[src/rtl/ccu_snoop_sequencer.sv]
// Broadcasts one coherent snoop to every port but the initiator and
// folds the returned CR responses into a single summary for the decoder.
module ccu_snoop_sequencer #(
    parameter  int unsigned NoMstPorts = 4,
    parameter  int unsigned AddrWidth  = 64,
    localparam int unsigned MstIdxBits = (NoMstPorts > 1) ? $clog2(NoMstPorts) : 1
) (
    input  logic                    clk_i,
    input  logic                    rst_ni,
    input  logic                    req_valid_i,
    output logic                    req_ready_o,
    input  logic [AddrWidth-1:0]    req_addr_i,
    input  logic [3:0]              req_snoop_i,
    input  logic [2:0]              req_prot_i,
    input  logic [MstIdxBits-1:0]   req_initiator_i,
    output logic [NoMstPorts-1:0]   ac_valid_o,
    input  logic [NoMstPorts-1:0]   ac_ready_i,
    output logic [AddrWidth-1:0]    ac_addr_o,
    output logic [3:0]              ac_snoop_o,
    output logic [2:0]              ac_prot_o,
    input  logic [NoMstPorts-1:0]   cr_valid_i,
    output logic [NoMstPorts-1:0]   cr_ready_o,
    input  logic [NoMstPorts*5-1:0] cr_resp_i,
    output logic                    rsp_valid_o,
    input  logic                    rsp_ready_i,
    output logic                    rsp_shared_o,
    output logic                    rsp_dirty_o,
    output logic                    rsp_error_o,
    output logic [NoMstPorts-1:0]   rsp_data_available_o,
    output logic [MstIdxBits-1:0]   rsp_first_responder_o
);

    typedef enum logic [1:0] {
        IDLE,
        SNOOP,
        RESP
    } state_e;

    state_e                  state_q, state_d;
    logic [AddrWidth-1:0]    addr_q, addr_d;
    logic [3:0]              snoop_q, snoop_d;
    logic [2:0]              prot_q, prot_d;
    logic [NoMstPorts-1:0]   target_q, target_d;
    logic [NoMstPorts-1:0]   ac_sent_q, ac_sent_d;
    logic [NoMstPorts-1:0]   cr_recv_q, cr_recv_d;
    logic                    shared_q, shared_d;
    logic                    dirty_q, dirty_d;
    logic                    error_q, error_d;
    logic [NoMstPorts-1:0]   data_avail_q, data_avail_d;
    logic [MstIdxBits-1:0]   first_q, first_d;
    logic                    first_found_q, first_found_d;

    logic [NoMstPorts-1:0]   target_new;
    logic [NoMstPorts-1:0]   ac_hs;
    logic [NoMstPorts-1:0]   cr_hs;
    logic                    dt_hit;
    logic [MstIdxBits-1:0]   dt_idx;

    always_comb begin
        for (int i = 0; i < NoMstPorts; i++) begin
            target_new[i] = (MstIdxBits'(i) != req_initiator_i);
        end
    end

    always_comb begin
        state_d       = state_q;
        addr_d        = addr_q;
        snoop_d       = snoop_q;
        prot_d        = prot_q;
        target_d      = target_q;
        ac_sent_d     = ac_sent_q;
        cr_recv_d     = cr_recv_q;
        shared_d      = shared_q;
        dirty_d       = dirty_q;
        error_d       = error_q;
        data_avail_d  = data_avail_q;
        first_d       = first_q;
        first_found_d = first_found_q;
        req_ready_o   = 1'b0;
        ac_valid_o    = '0;
        cr_ready_o    = '0;
        rsp_valid_o   = 1'b0;
        ac_hs         = '0;
        cr_hs         = '0;
        dt_hit        = 1'b0;
        dt_idx        = '0;

        unique case (state_q)
            IDLE: begin
                req_ready_o = 1'b1;
                if (req_valid_i) begin
                    addr_d        = req_addr_i;
                    snoop_d       = req_snoop_i;
                    prot_d        = req_prot_i;
                    target_d      = target_new;
                    ac_sent_d     = '0;
                    cr_recv_d     = '0;
                    shared_d      = 1'b0;
                    dirty_d       = 1'b0;
                    error_d       = 1'b0;
                    data_avail_d  = '0;
                    first_d       = '0;
                    first_found_d = 1'b0;
                    state_d       = (|target_new) ? SNOOP : RESP;
                end
            end
            SNOOP: begin
                ac_valid_o = target_q & ~ac_sent_q;
                cr_ready_o = ac_sent_q & ~cr_recv_q;
                ac_hs      = ac_valid_o & ac_ready_i;
                cr_hs      = cr_ready_o & cr_valid_i;
                ac_sent_d  = ac_sent_q | ac_hs;
                cr_recv_d  = cr_recv_q | cr_hs;
                for (int i = 0; i < NoMstPorts; i++) begin
                    if (cr_hs[i]) begin
                        data_avail_d[i] = cr_resp_i[5*i];
                        error_d         = error_d | cr_resp_i[5*i+1];
                        dirty_d         = dirty_d | cr_resp_i[5*i+2];
                        shared_d        = shared_d | cr_resp_i[5*i+3];
                        // ascending scan: lowest index wins a same-cycle tie
                        if (cr_resp_i[5*i] && !dt_hit) begin
                            dt_hit = 1'b1;
                            dt_idx = MstIdxBits'(i);
                        end
                    end
                end
                if (dt_hit && !first_found_q) begin
                    first_d       = dt_idx;
                    first_found_d = 1'b1;
                end
                if (cr_recv_d == target_q) begin
                    state_d = RESP;
                end
            end
            RESP: begin
                rsp_valid_o = 1'b1;
                if (rsp_ready_i) begin
                    state_d = IDLE;
                end
            end
            default: state_d = IDLE;
        endcase
    end

    always_ff @(posedge clk_i or negedge rst_ni) begin
        if (!rst_ni) begin
            state_q       <= IDLE;
            addr_q        <= '0;
            snoop_q       <= '0;
            prot_q        <= '0;
            target_q      <= '0;
            ac_sent_q     <= '0;
            cr_recv_q     <= '0;
            shared_q      <= 1'b0;
            dirty_q       <= 1'b0;
            error_q       <= 1'b0;
            data_avail_q  <= '0;
            first_q       <= '0;
            first_found_q <= 1'b0;
        end else begin
            state_q       <= state_d;
            addr_q        <= addr_d;
            snoop_q       <= snoop_d;
            prot_q        <= prot_d;
            target_q      <= target_d;
            ac_sent_q     <= ac_sent_d;
            cr_recv_q     <= cr_recv_d;
            shared_q      <= shared_d;
            dirty_q       <= dirty_d;
            error_q       <= error_d;
            data_avail_q  <= data_avail_d;
            first_q       <= first_d;
            first_found_q <= first_found_d;
        end
    end

    assign ac_addr_o             = addr_q;
    assign ac_snoop_o            = snoop_q;
    assign ac_prot_o             = prot_q;
    assign rsp_shared_o          = shared_q;
    assign rsp_dirty_o           = dirty_q;
    assign rsp_error_o           = error_q;
    assign rsp_data_available_o  = data_avail_q;
    assign rsp_first_responder_o = first_q;

endmodule
[config.mk]
export PLATFORM = ihp-sg13g2
export DESIGN_NAME = ccu_snoop_sequencer
export DESIGN_NICKNAME = d
export VERILOG_FILES = /design/src/rtl/ccu_snoop_sequencer.sv
export SDC_FILE = /design/constraint.sdc
export NUM_CORES = 1
export LEC_CHECK = 0
export BUFFER_PORTS_ARGS = -buffer_cell sg13g2_buf_2
export CAP_MARGIN = 0
export CORE_MARGIN = 20
export CORE_UTILIZATION = 27
export CTS_BUF_LIST = sg13g2_buf_8
export CTS_CLUSTER_DIAMETER = 50
export DETAILED_ROUTE_END_ITERATION = 7
export GPL_TIMING_DRIVEN = 0
export SYNTH_ARGS = -nofsm -noshare
export SYNTH_HDL_FRONTEND = slang
export SYNTH_SLANG_ARGS = --single-unit
[constraint.sdc]
create_clock -name clk_i -period 0.9 [get_ports clk_i]
set_input_delay 0.09 -clock clk_i [delete_from_list [all_inputs] [get_ports clk_i]]
set_output_delay 0.09 -clock clk_i [all_outputs]
set_load 0.03 [all_outputs]
==> impl_results.md, run 1 <==
* Layout Cells excl Fill at 630
* Die Y at just over 200 um
* Layout Area Growth over Synthesis at 58.7%
* Leakage at 1020 nW
* TritonCTS buffer count at 17
* Crit path max fanout at 6
* Drt initial violations at about 110
* Failing checks: fanout limit, setup timing
* Worst Max-Slew Pin Slew at about 0.25 ns
* Worst clock skew at 0.0116 ns
* Via count at 3360
* Syn_nets at between 400 and 500
* Post-DRT Antenna Nets at 0
* Final GP Congestion at 0.585
* TNS Setup at -2.64 ns
* FMAX at about 960 MHz
* Die width at approximately 200 um
* RSZ-0062 raised after global routing: yes
* Clock-pin slew on the worst setup and hold paths at roughly 0.03 ns
* Max-fanout violation count at 1
* Yosys warns at 1
* First-pass GRT wire length at between 20 and 30 mm
* Share of cells above drive strength 1 at between 40% and 50%
* Setup violators final at 82
* CP required at 0.81 ns
* Hold crit path type: input pin to register
* Crit path kind: register to output port
* Flops & latches, synth at between 90 and 100
* Initial antenna violation count at 0
* Skew-Pair Late Insertion Delay at between 0.2 and 0.25 ns
* Vias per cell at roughly 5.3
* Row cnt at 42
* Worst EP arrival at around 0.95 ns
* Slew margin rel. at 90.1%
* Max-Cap Viols at 0
* Residual DRC at 0
* Setup WS post-layout at -0.138 ns
* Congestion Overflow GR at 0
* Syn Area/Cell at 23.5 um^2
* Final Critical Period at 1.04 ns
* Bufs on Longest Clock Path at 2
* Port bufs at 190
* Post-layout util at approximately 45%
* Status: complete, but fails checks
* Placed cell count at about 530
* Cell count after synthesis at roughly 310
* DR WL/cell at roughly 32 um
* Final wirelength at ~20 mm
* Pwr/cell area at 1810 nW/um^2
* Total GRT Usage at between 6 and 7%
* Starting Density at between 20% and 30%
* Peak VDD IR at roughly 0.023 V
* H-tree Lvls at 4
* Synthesized area at ~7300 um^2
* CTS root buf: buf_8
* # IOs at 195
* Drt pass-1 iters at 4
* Final nets at just over 700
* Register area share after synthesis at a little under two thirds
* Hold Vio Cnt, Final at 0
* Die Footprint at between 40000 and 50000 um^2
* TritonCTS clock tree: built
* Commonest cells after routing, fill and taps aside: buf_2, dfrbpq_1, mux2_1, inv_1
* Pin count of the biggest net entering global routing at 17
* Vias in the first global route at between 3000 and 4000
* FILL cells at about 1500
* CP Launch Type: register
* CP Capture Type: output port
* Fin crit share at 115%
* Core Region at around 26000 um^2
* Final HPWL DP at between 15 and 20 mm
* Synth unique cells at 24
* Most common cell after layout, fill and taps aside: buf_2
* Tap cells at 0
* Ant diodes at 0
* Sinks on Clock Net at 95
* Final slew viol count at 0
## what timing repair did
item / 4_1_cts / 5_1_grt
resized for setup: 77 / 48
setup buffers: 29 / 12
pin swaps: 10 / 5
setup endpoints to repair: 91 / 76
hold endpoints to repair: 0 / 34
hold buffers: 0 / 34
## state kept, by name, indices dropped and copies added, names as in the netlist, 2 cells and up
signal and flops:
cr_recv_q 4, rsp_first_responder_o 2, state_q 2, ac_prot_o 3
ac_sent_q 4, rsp_data_available_o 4, ac_addr_o 64, target_q 4
ac_snoop_o 4
## where the power goes
part,internal (mW),switching (mW)
registers,8.63,0.802
clock network,1.43,1.12
logic,4.73,4.33
total,14.8,6.25
## Yosys cell counts
cell type / n / share of area (%)
a22oi_1: 4 / 0.59
buf_2: 1 / 0.12
dfrbpq_1: 95 / 63
o21ai_1: 16 / 2.0
mux2_1: 71 / 18
nor2_2: 1 / 0.15
nor4_1: 5 / 0.74
nor3_1: 6 / 0.74
nor2_1: 20 / 2.0
xnor2_1: 4 / 0.79
buf_16: 3 / 1.9
nor2b_2: 1 / 0.17
and3_1: 3 / 0.52
buf_4: 7 / 1.4
nand3b_1: 4 / 0.69
nand2_1: 21 / 2.1
nor2b_1: 4 / 0.49
nand3_1: 6 / 0.74
inv_1: 26 / 1.9
a21o_1: 3 / 0.52
buf_8: 1 / 0.32
or2_1: 2 / 0.25
nand2b_1: 2 / 0.25
a21oi_1: 6 / 0.74
## layout make-up
cell class / instances / area, um^2 / area share (%)
clock inverters: 15 / 81.6 / 0.701
repair buffers: 286 / 3500 / 30.1
plain buffers: 12 / 464 / 3.99
clock buffers: 17 / 401 / 3.44
flip-flops and latches: 95 / 4670 / 40.1
inverters: 26 / 142 / 1.22
multi-input cells: 179 / 2390 / 20.5
## stage by stage
step	worst slack (ns)	power [mW]	instance area [um^2]	hold WS [ns]
floorplan	-0.0268	13.7	7350	0.169
global placement	-0.648	16.1	9080	0.259
detailed placement	-0.623	16.4	9290	0.263
CTS	-0.146	20.3	10600	0.00690
global route	-0.206	22.0	11600	0.000542
finish	-0.138	21.0	11600	0.0311
## worst max-delay path, stage by stage (launching register included)
cell and delay, ns:
dfrbpq_2 0.19, nand2b_1 0.10, buf_2 0.11, buf_8 0.09
nor3_2 0.12, buf_8 0.12
## final timing paths
path,slack [ns],cells past startpoint,from,end
max in group asynchronous,0.07,4,rst_ni,rsp_error_o$_DFFE_PN0P_
max reg2reg,-0.08,8,state_q[1]$_DFFE_PN0P_,ac_addr_o[23]$_DFFE_PN0P_
min in group asynchronous,0.19,2,rst_ni,ac_snoop_o[2]$_DFFE_PN0P_
max,-0.14,5,state_q[1]$_DFFE_PN0P_,cr_ready_o[2]
min,0.03,3,cr_resp_i[0],rsp_data_available_o[0]$_DFFE_PN0P_
min reg2reg,0.29,2,rsp_data_available_o[1]$_DFFE_PN0P_,rsp_data_available_o[1]$_DFFE_PN0P_
## cells by family (layout without fill, tap and decap cells)
group	after synthesis	count (layout)	share of synthesized area (%)
flops	95	95	63.4
buf+inv	38	356	5.61
simple gates	75	75	8.80
mux	71	71	17.6
compound gates	29	29	3.83
xor+xnor	4	4	0.791
## routing by layer
layer   global-route usage (%)  up-vias  wire length [um]
Metal2                    14.3     1567             10900
Metal4                       0        0               106
Metal1                       -     1769                 -
Metal5                       0        -                 0
Metal3                    10.5       24              9140
Power figures use the tool's default switching activity.
==> inputs of run 2 (changes only) <==
Settings changed: CORE_MARGIN 20 to not set.
Clock period 0.9 ns to 0.85 ns, I/O delays scaled along.
==> run 2 against run 1 <==
Compared with the run above:
- the run still ends with fanout limit, setup timing unresolved
- combinational power up 2%
- hold slack worse by 0.0093 ns
- register-to-register slack worse by 0.07 ns
- die area down 4.8%
- first-iteration DRC count up 2.7%
- final area down 5.5%
- flip-flop and latch count unchanged
- worst setup slack worse by 0.010 ns
- routed wire length down 8.0%
- critical path type unchanged
- largest cell class unchanged
==> impl_results.md, run 2 (same netlist as run 1, synthesis figures left out) <==
* Fin crit share at 117%
* Failing checks: fanout limit, setup timing (unchanged)
* Crit path kind: register to output port (unchanged)
* Commonest cells after routing, fill and taps aside: buf_2, dfrbpq_1, mux2_1, inv_1, buf_8 (was buf_2, dfrbpq_1, mux2_1, inv_1)
* Clock-pin slew on the worst setup and hold paths at 0.03 ns (about the same)
* Core Region at 26700 um^2 (was 26100 um^2)
* First-pass GRT wire length at 27.2 mm (was 27.9 mm)
* Setup WS post-layout at -0.148 ns (was -0.138 ns)
* Die width at 200 um (was 205 um)
* Bufs on Longest Clock Path at 2 (unchanged)
* Final Critical Period at roughly 1 ns
* Total GRT Usage at 6.17% (was 6.08%)
* Max reg flops at 64 (unchanged)
* CP required at 0.76 ns (was 0.81 ns)
* Sinks on Clock Net at 95 (unchanged)
* Leakage at 1080 nW (was 1020 nW)
* Final instance area at 11000 um^2 (was 11600 um^2)
* FILL cells at 1587 (was 1478)
* Total Power at 21.9 mW (was 21.0 mW)
* Port bufs at 190 (unchanged)
* Vias per cell at 5.43 (was 5.33)
* CP Capture Type: output port (unchanged)
* Starting Density at 27.5% (was 28.1%)
* Top delay family on crit path: buffers and inverters (unchanged)
* Final slew viol count at 0 (unchanged)
* Detail Route Metal3 WL at 8.44 mm (was 9.14 mm)
* Post-DRT Antenna Nets at 0 (unchanged)
* CP cell instances: buf_1, nor2b_2, buf_8, and3_1, buf_8 (was nand2b_1, buf_2, buf_8, nor3_2, buf_8)
* FMAX at between 1000 and 1500 MHz
* Via count at 3229 (was 3360)
* Hold Vio Cnt, Final at 0 (unchanged)
* Drt pass-1 iters at 4 (unchanged)
* CP max stage delay at 0.19 ns (about the same)
* RSZ-0062 raised after global routing: yes (unchanged)
* Die Footprint at 39900 um^2 (was 42000 um^2)
* H-tree Lvls at 4 (unchanged)
* Worst clock skew at 0.00459 ns (was 0.0116 ns)
* Post-Place Setup Slack at -0.570 ns (was -0.623 ns)
* Vias in the first global route at 3584 (was 3615)
* Area after DPL at 9320 um^2 (was 9290 um^2)
* Cell mode on critical path: buf_8 (unchanged)
* Tap cells at 0 (unchanged)
* Critical path buffers and inverters at 3 (unchanged)
* Crit path max fanout at 4 (was 6)
* CTS root buf: buf_8 (unchanged)
* Status: complete, but fails checks (unchanged)
* Layout Area Growth over Synthesis at 50.0% (was 58.7%)
* CP Launch Type: register (unchanged)
* Ant diodes at 0 (unchanged)
* Peak VDD IR at 0.0171 V (was 0.0228 V)
* Row cnt at 43 (was 42)
* Max-fanout violation count at 1 (unchanged)
* Metal4 WL post-DR at 230 um (was 106 um)
* Die Y at 200 um (was 205 um)
* TritonCTS clock tree: built (unchanged)
* Metal2 Wirelength at 9.87 mm (was 10.9 mm)
* Final HPWL DP at 14.7 mm (was 15.3 mm)
* Uppermost routed layer: Metal4 (unchanged)
* # IOs at 195 (unchanged)
* Slowest CP cell: dfrbpq_2 (unchanged)
* Setup violators final at 95 (was 82)
* Slew margin rel. at 89.9% (was 90.1%)
* Share of cells above drive strength 1 at 48.4% (was 45.2%)
* Worst EP arrival at 0.91 ns (was 0.95 ns)
* Congestion Overflow GR at 0 (unchanged)
* Final wirelength at 18.5 mm (was 20.2 mm)
* Initial antenna violation count at 0 (unchanged)
* Final nets at 687 (was 722)
* Post-layout util at 41.3% (was 44.6%)
* Pwr/cell area at 1990 nW/um^2 (was 1810 nW/um^2)
* Pin count of the biggest net entering global routing at 17 (unchanged)
* Residual DRC at 0 (unchanged)
* DR WL/cell at 31.2 um (was 32.0 um)
* Worst Max-Slew Pin Slew at 0.253 ns (was 0.249 ns)
* Skew-Pair Late Insertion Delay at 0.23 ns (was 0.24 ns)
* Most common cell after layout, fill and taps aside: buf_2 (unchanged)
* Final GP Congestion at 0.545 (was 0.585)
* Drt initial violations at 116 (was 113)
* TritonCTS buffer count at 17 (unchanged)
* Max-Cap Viols at 0 (unchanged)
* Hold crit path type: input pin to register (unchanged)
* Final hold slack at 0.0219 ns (was 0.0311 ns)
run 2: changes by cell type in the layout (fill, tap and decap cells not counted), sizes merged:
cell         before  now
buf             281  280
dlygate4sd3      34    0
run 2: path summary, 6_finish.rpt:
| kind | startpoint | to | slack (ns) | cells after the start |
|---|---|---|---|---|
| min reg2reg | rsp_error_o$_DFFE_PN0P_ | rsp_error_o$_DFFE_PN0P_ | 0.28 | 2 |
| min in group asynchronous | rst_ni | ac_addr_o[40]$_DFFE_PN0P_ | 0.23 | 2 |
| max | state_q[1]$_DFFE_PN0P_ | ac_valid_o[1] | -0.15 | 5 |
| max in group asynchronous | rst_ni | ac_addr_o[21]$_DFFE_PN0P_ | 0.15 | 4 |
| min | cr_resp_i[0] | rsp_data_available_o[0]$_DFFE_PN0P_ | 0.02 | 3 |
| max reg2reg | state_q[0]$_DFFE_PN0P_ | ac_addr_o[36]$_DFFE_PN0P_ | -0.15 | 8 |
run 2: worst reg2reg max path, stage by stage (launching register included):
cell and delay [ns]:
dfrbpq_2 0.20, nor2_2 0.08, nand2_2 0.07, buf_8 0.09, buf_16 0.08, buf_16 0.08
buf_16 0.08, buf_16 0.07, mux2_1 0.13
run 2: per-layer routing:
metal	GRT usage (%)	up-vias
Metal1	-	1700
Metal2	14.8	1486
Metal3	10.2	43
Metal5	0	-
Metal4	0.0777	0
run 2: what timing repair did:
| item | CTS | global route |
|---|---|---|
| hold buffers | 0 | 0 |
| gates resized for setup | 90 | 34 |
| pin swaps | 11 | 15 |
| setup buffers | 33 | 9 |
| hold endpoints to repair | 0 | 0 |
| endpoints found under the setup margin | 96 | 112 |
run 2: area by class of cell:
cell class                 instances  area [um^2]  share of cell area, %
buffer                            10          348                   3.16
inverter                          26          142                   1.29
clock buffer                      17          401                   3.64
sequential                        95         4670                   42.4
clock inverter                    15         81.6                  0.742
multi-input combinational        179         2430                   22.0
timing repair buffer             253         2940                   26.7
run 2: power breakdown:
part           internal (mW)  switching (mW)  total [mW]
Combinational           4.77            4.47        9.23
Clock                   1.51            1.17        2.68
Sequential              9.13           0.843        9.98
run 2: metrics by stage:
step           cells  setup TNS, ns
6_report         595          -8.10
5_1_grt          595         -13.49
4_1_cts          592          -8.56
3_5_place_dp     531         -31.64
3_3_place_gp     502         -61.92
2_1_floorplan    312          -3.81
==> inputs of run 3 (changes only) <==
Settings changed: CORE_ASPECT_RATIO set to 0.8.
==> run 3 against run 2 <==
Compared with the run above:
- the flow still finishes with violations (fanout limit, setup timing)
- hold slack worse by 0.0014 ns
- non-clock buffer count up 10
- highest routed layer unchanged
- clock skew up 0.0017 ns
- sequential power about the same
- first-iteration DRC count up 16%
- total power up 1.4%
- die area up 0.18%
- flip-flop and latch count unchanged
==> impl_results.md, run 3 (same netlist as run 1, synthesis figures left out) <==
* Critical path buffers and inverters at 6 (was 3)
* Worst EP arrival at 1.18 ns (was 0.91 ns)
* Max-Cap Viols at 0 (unchanged)
* Vias per cell at 5.36 (was 5.43)
* CP cell instances: buf_2, nor2_2, nand2_2, buf_8, buf_16, buf_16, buf_16, buf_16, mux2_1 (was buf_1, nor2b_2, buf_8, and3_1, buf_8)
* Setup WS post-layout at -0.214 ns (was -0.148 ns)
* Most common cell after layout, fill and taps aside: buf_2 (unchanged)
* Total GRT Usage at 6.21% (was 6.17%)
* Detail Route Metal3 WL at 8.52 mm (was 8.44 mm)
* Die Footprint at 40000 um^2 (was 39900 um^2)
* Worst Max-Slew Pin Slew at 0.243 ns (was 0.253 ns)
* Die width at 219 um (was 200 um)
* Layout Cells excl Fill at 605 (was 595)
* CP required at 0.97 ns (was 0.76 ns)
* Crit path max fanout at 8 (was 4)
* Final HPWL DP at 14.4 mm (was 14.7 mm)
* P_int at 15.6 mW (was 15.4 mW)
* Skew-Pair Late Insertion Delay at 0.24 ns (was 0.23 ns)
* Setup violators final at 104 (was 95)
* Sw Ratio at 29.6% (about the same)
* CP Launch Type: register (unchanged)
* Layout Area Growth over Synthesis at 52.9% (was 50.0%)
* Bufs on Longest Clock Path at 2 (unchanged)
* Drt initial violations at 135 (was 116)
* Fin crit share at 125% (was 117%)
* Metal2 Wirelength at 9.80 mm (was 9.87 mm)
* Starting Density at 27.8% (was 27.5%)
* FILL cells at 1564 (was 1587)
* CP Capture Type: register (was output port)
* Slew margin rel. at 90.3% (was 89.9%)
* Hold Vio Cnt, Final at 0 (unchanged)
* Final nets at 697 (was 687)
* Commonest cells after routing, fill and taps aside: buf_2, dfrbpq_1, mux2_1, inv_1, buf_1 (was buf_2, dfrbpq_1, mux2_1, inv_1, buf_8)
* CP max stage delay at 0.19 ns (about the same)
* Metal4 WL post-DR at 197 um (was 230 um)
* First-pass GRT wire length at 27.2 mm (about the same)
* Crit path kind: register to register (was register to output port)
* RSZ-0062 raised after global routing: yes (unchanged)
* Drt pass-1 iters at 6 (was 4)
* Tap cells at 0 (unchanged)
* Via count at 3242 (was 3229)
* Share of cells above drive strength 1 at 48.8% (was 48.4%)
* Final GP Congestion at 0.571 (was 0.545)
* FMAX at 940 MHz (was 1000 MHz)
* Core Region at 26400 um^2 (was 26700 um^2)
* Sinks on Clock Net at 95 (unchanged)
* Vias in the first global route at 3511 (was 3584)
* FF+latch area at 4660 um^2 (was 4670 um^2)
* Cell mode on critical path: buf_16 (was buf_8)
* Clock-pin slew on the worst setup and hold paths at 0.03 ns (about the same)
* Initial antenna violation count at 0 (unchanged)
* Switching pwr at 6.56 mW (was 6.47 mW)
* Clk pwr share at 12.1% (was 12.2%)
* Max-fanout violation count at 1 (unchanged)
* Slowest CP cell: dfrbpq_2 (unchanged)
* # IOs at 195 (unchanged)
* Final Critical Period at 1.06 ns (was 0.998 ns)
* Flop pwr share at 45.0% (was 45.6%)
* Max reg flops at 64 (unchanged)
* Hold crit path type: input pin to register (unchanged)
* Placed cell count at 530 (was 531)
* CTS root buf: buf_8 (unchanged)
* Final slew viol count at 0 (unchanged)
* Ant diodes at 0 (unchanged)
* Peak VDD IR at 0.0151 V (was 0.0171 V)
* Row cnt at 38 (was 43)
* Die Y at 182 um (was 200 um)
* Top delay family on crit path: buffers and inverters (unchanged)
* Port bufs at 190 (unchanged)
* TritonCTS buffer count at 17 (unchanged)
* DR WL/cell at 30.6 um (was 31.2 um)
* Congestion Overflow GR at 0 (unchanged)
* Leakage at 1050 nW (was 1080 nW)
* Final wirelength at 18.5 mm (about the same)
* Failing checks: fanout limit, setup timing (unchanged)
* Post-DRT Antenna Nets at 0 (unchanged)
* Comb pwr share at 42.9% (was 42.2%)
* Pin count of the biggest net entering global routing at 17 (unchanged)
* Final hold slack at 0.0205 ns (was 0.0219 ns)
* Pwr/cell area at 1980 nW/um^2 (was 1990 nW/um^2)
* H-tree Lvls at 4 (unchanged)
* Residual DRC at 0 (unchanged)
* Worst clock skew at 0.00626 ns (was 0.00459 ns)
* Status: complete, but fails checks (unchanged)
* Multi-input logic area at 2430 um^2 (about the same)
* TritonCTS clock tree: built (unchanged)
==> run 3: changes by cell type in the layout (fill, tap and decap cells not counted), moves of 2 or more <==
cell | before | now
dfrbpq_2 | 7 | 5
buf_16 | 18 | 24
a21oi_2 | 2 | 4
dfrbpq_1 | 88 | 90
buf_4 | 9 | 3
buf_8 | 35 | 30
buf_2 | 186 | 197
a21oi_1 | 4 | 2
buf_1 | 32 | 35
==> run 3: worst paths after layout <==
kind	from	end	slack, ns	depth (start not counted)
min reg2reg	rsp_shared_o$_DFFE_PN0P_	rsp_shared_o$_DFFE_PN0P_	0.28	2
max in group asynchronous	rst_ni	ac_addr_o[2]$_DFFE_PN0P_	0.13	5
min in group asynchronous	rst_ni	ac_snoop_o[1]$_DFFE_PN0P_	0.19	2
max reg2reg	state_q[1]$_DFFE_PN0P_	ac_addr_o[30]$_DFFE_PN0P_	-0.21	9
max	state_q[1]$_DFFE_PN0P_	ac_addr_o[30]$_DFFE_PN0P_	-0.21	9
min	cr_resp_i[0]	rsp_data_available_o[0]$_DFFE_PN0P_	0.02	3
==> run 3: cell type report <==
| class | count | share of cell area [%] |
|---|---|---|
| sequential | 95 | 41.6 |
| timing repair buffer | 262 | 27.2 |
| multi-input combinational | 179 | 21.7 |
| buffer | 11 | 3.93 |
| clock buffer | 17 | 3.57 |
| inverter | 26 | 1.26 |
| clock inverter | 15 | 0.728 |
==> run 3: repair_timing <==
item,in CTS,in global routing
gates resized for setup,116,22
pin swaps,15,13
hold buffers,0,1
hold endpoints to repair,0,1
setup buffers,39,17
setup endpoints to repair,102,105
==> run 3: power by group through the flow <==
stage | registers (mW) | logic (mW) | clock network [mW]
after CTS | 9.98 | 9.28 | 2.73
after detailed placement | 9.97 | 7.36 | 0
after floorplan | 11.5 | 3.01 | 0
final | 9.98 | 9.53 | 2.68
after global placement | 9.92 | 7.14 | 0
after global routing | 10.2 | 10.1 | 2.93
==> run 3: metal layers <==
layer	track usage (%)	up-vias	part of all wire [%]
Metal1	-	1714	-
Metal2	15.0	1492	53
Metal3	10.3	36	46
Metal4	0	0	1.1
Metal5	0	-	0
==> run 3: tightest hold or removal path, stage by stage <==
cell and delay [ns]:
buf_2 0.06, nand2_1 0.03, o21ai_1 0.04
==> run 3: per-stage QoR <==
step | area (um^2) | util (%) | power, mW | TNS [ns] | worst slack, ns
floorplan | 7390 | - | 14.6 | -3.81 | -0.0768
global placement | 9110 | 34.5 | 17.1 | -61.68 | -0.669
detailed placement | 9320 | 35.3 | 17.3 | -41.07 | -0.675
CTS | 11000 | 41.8 | 22.0 | -13.15 | -0.224
global route | 11200 | 42.5 | 23.2 | -20.44 | -0.271
finish | 11200 | 42.5 | 22.2 | -15.89 | -0.214
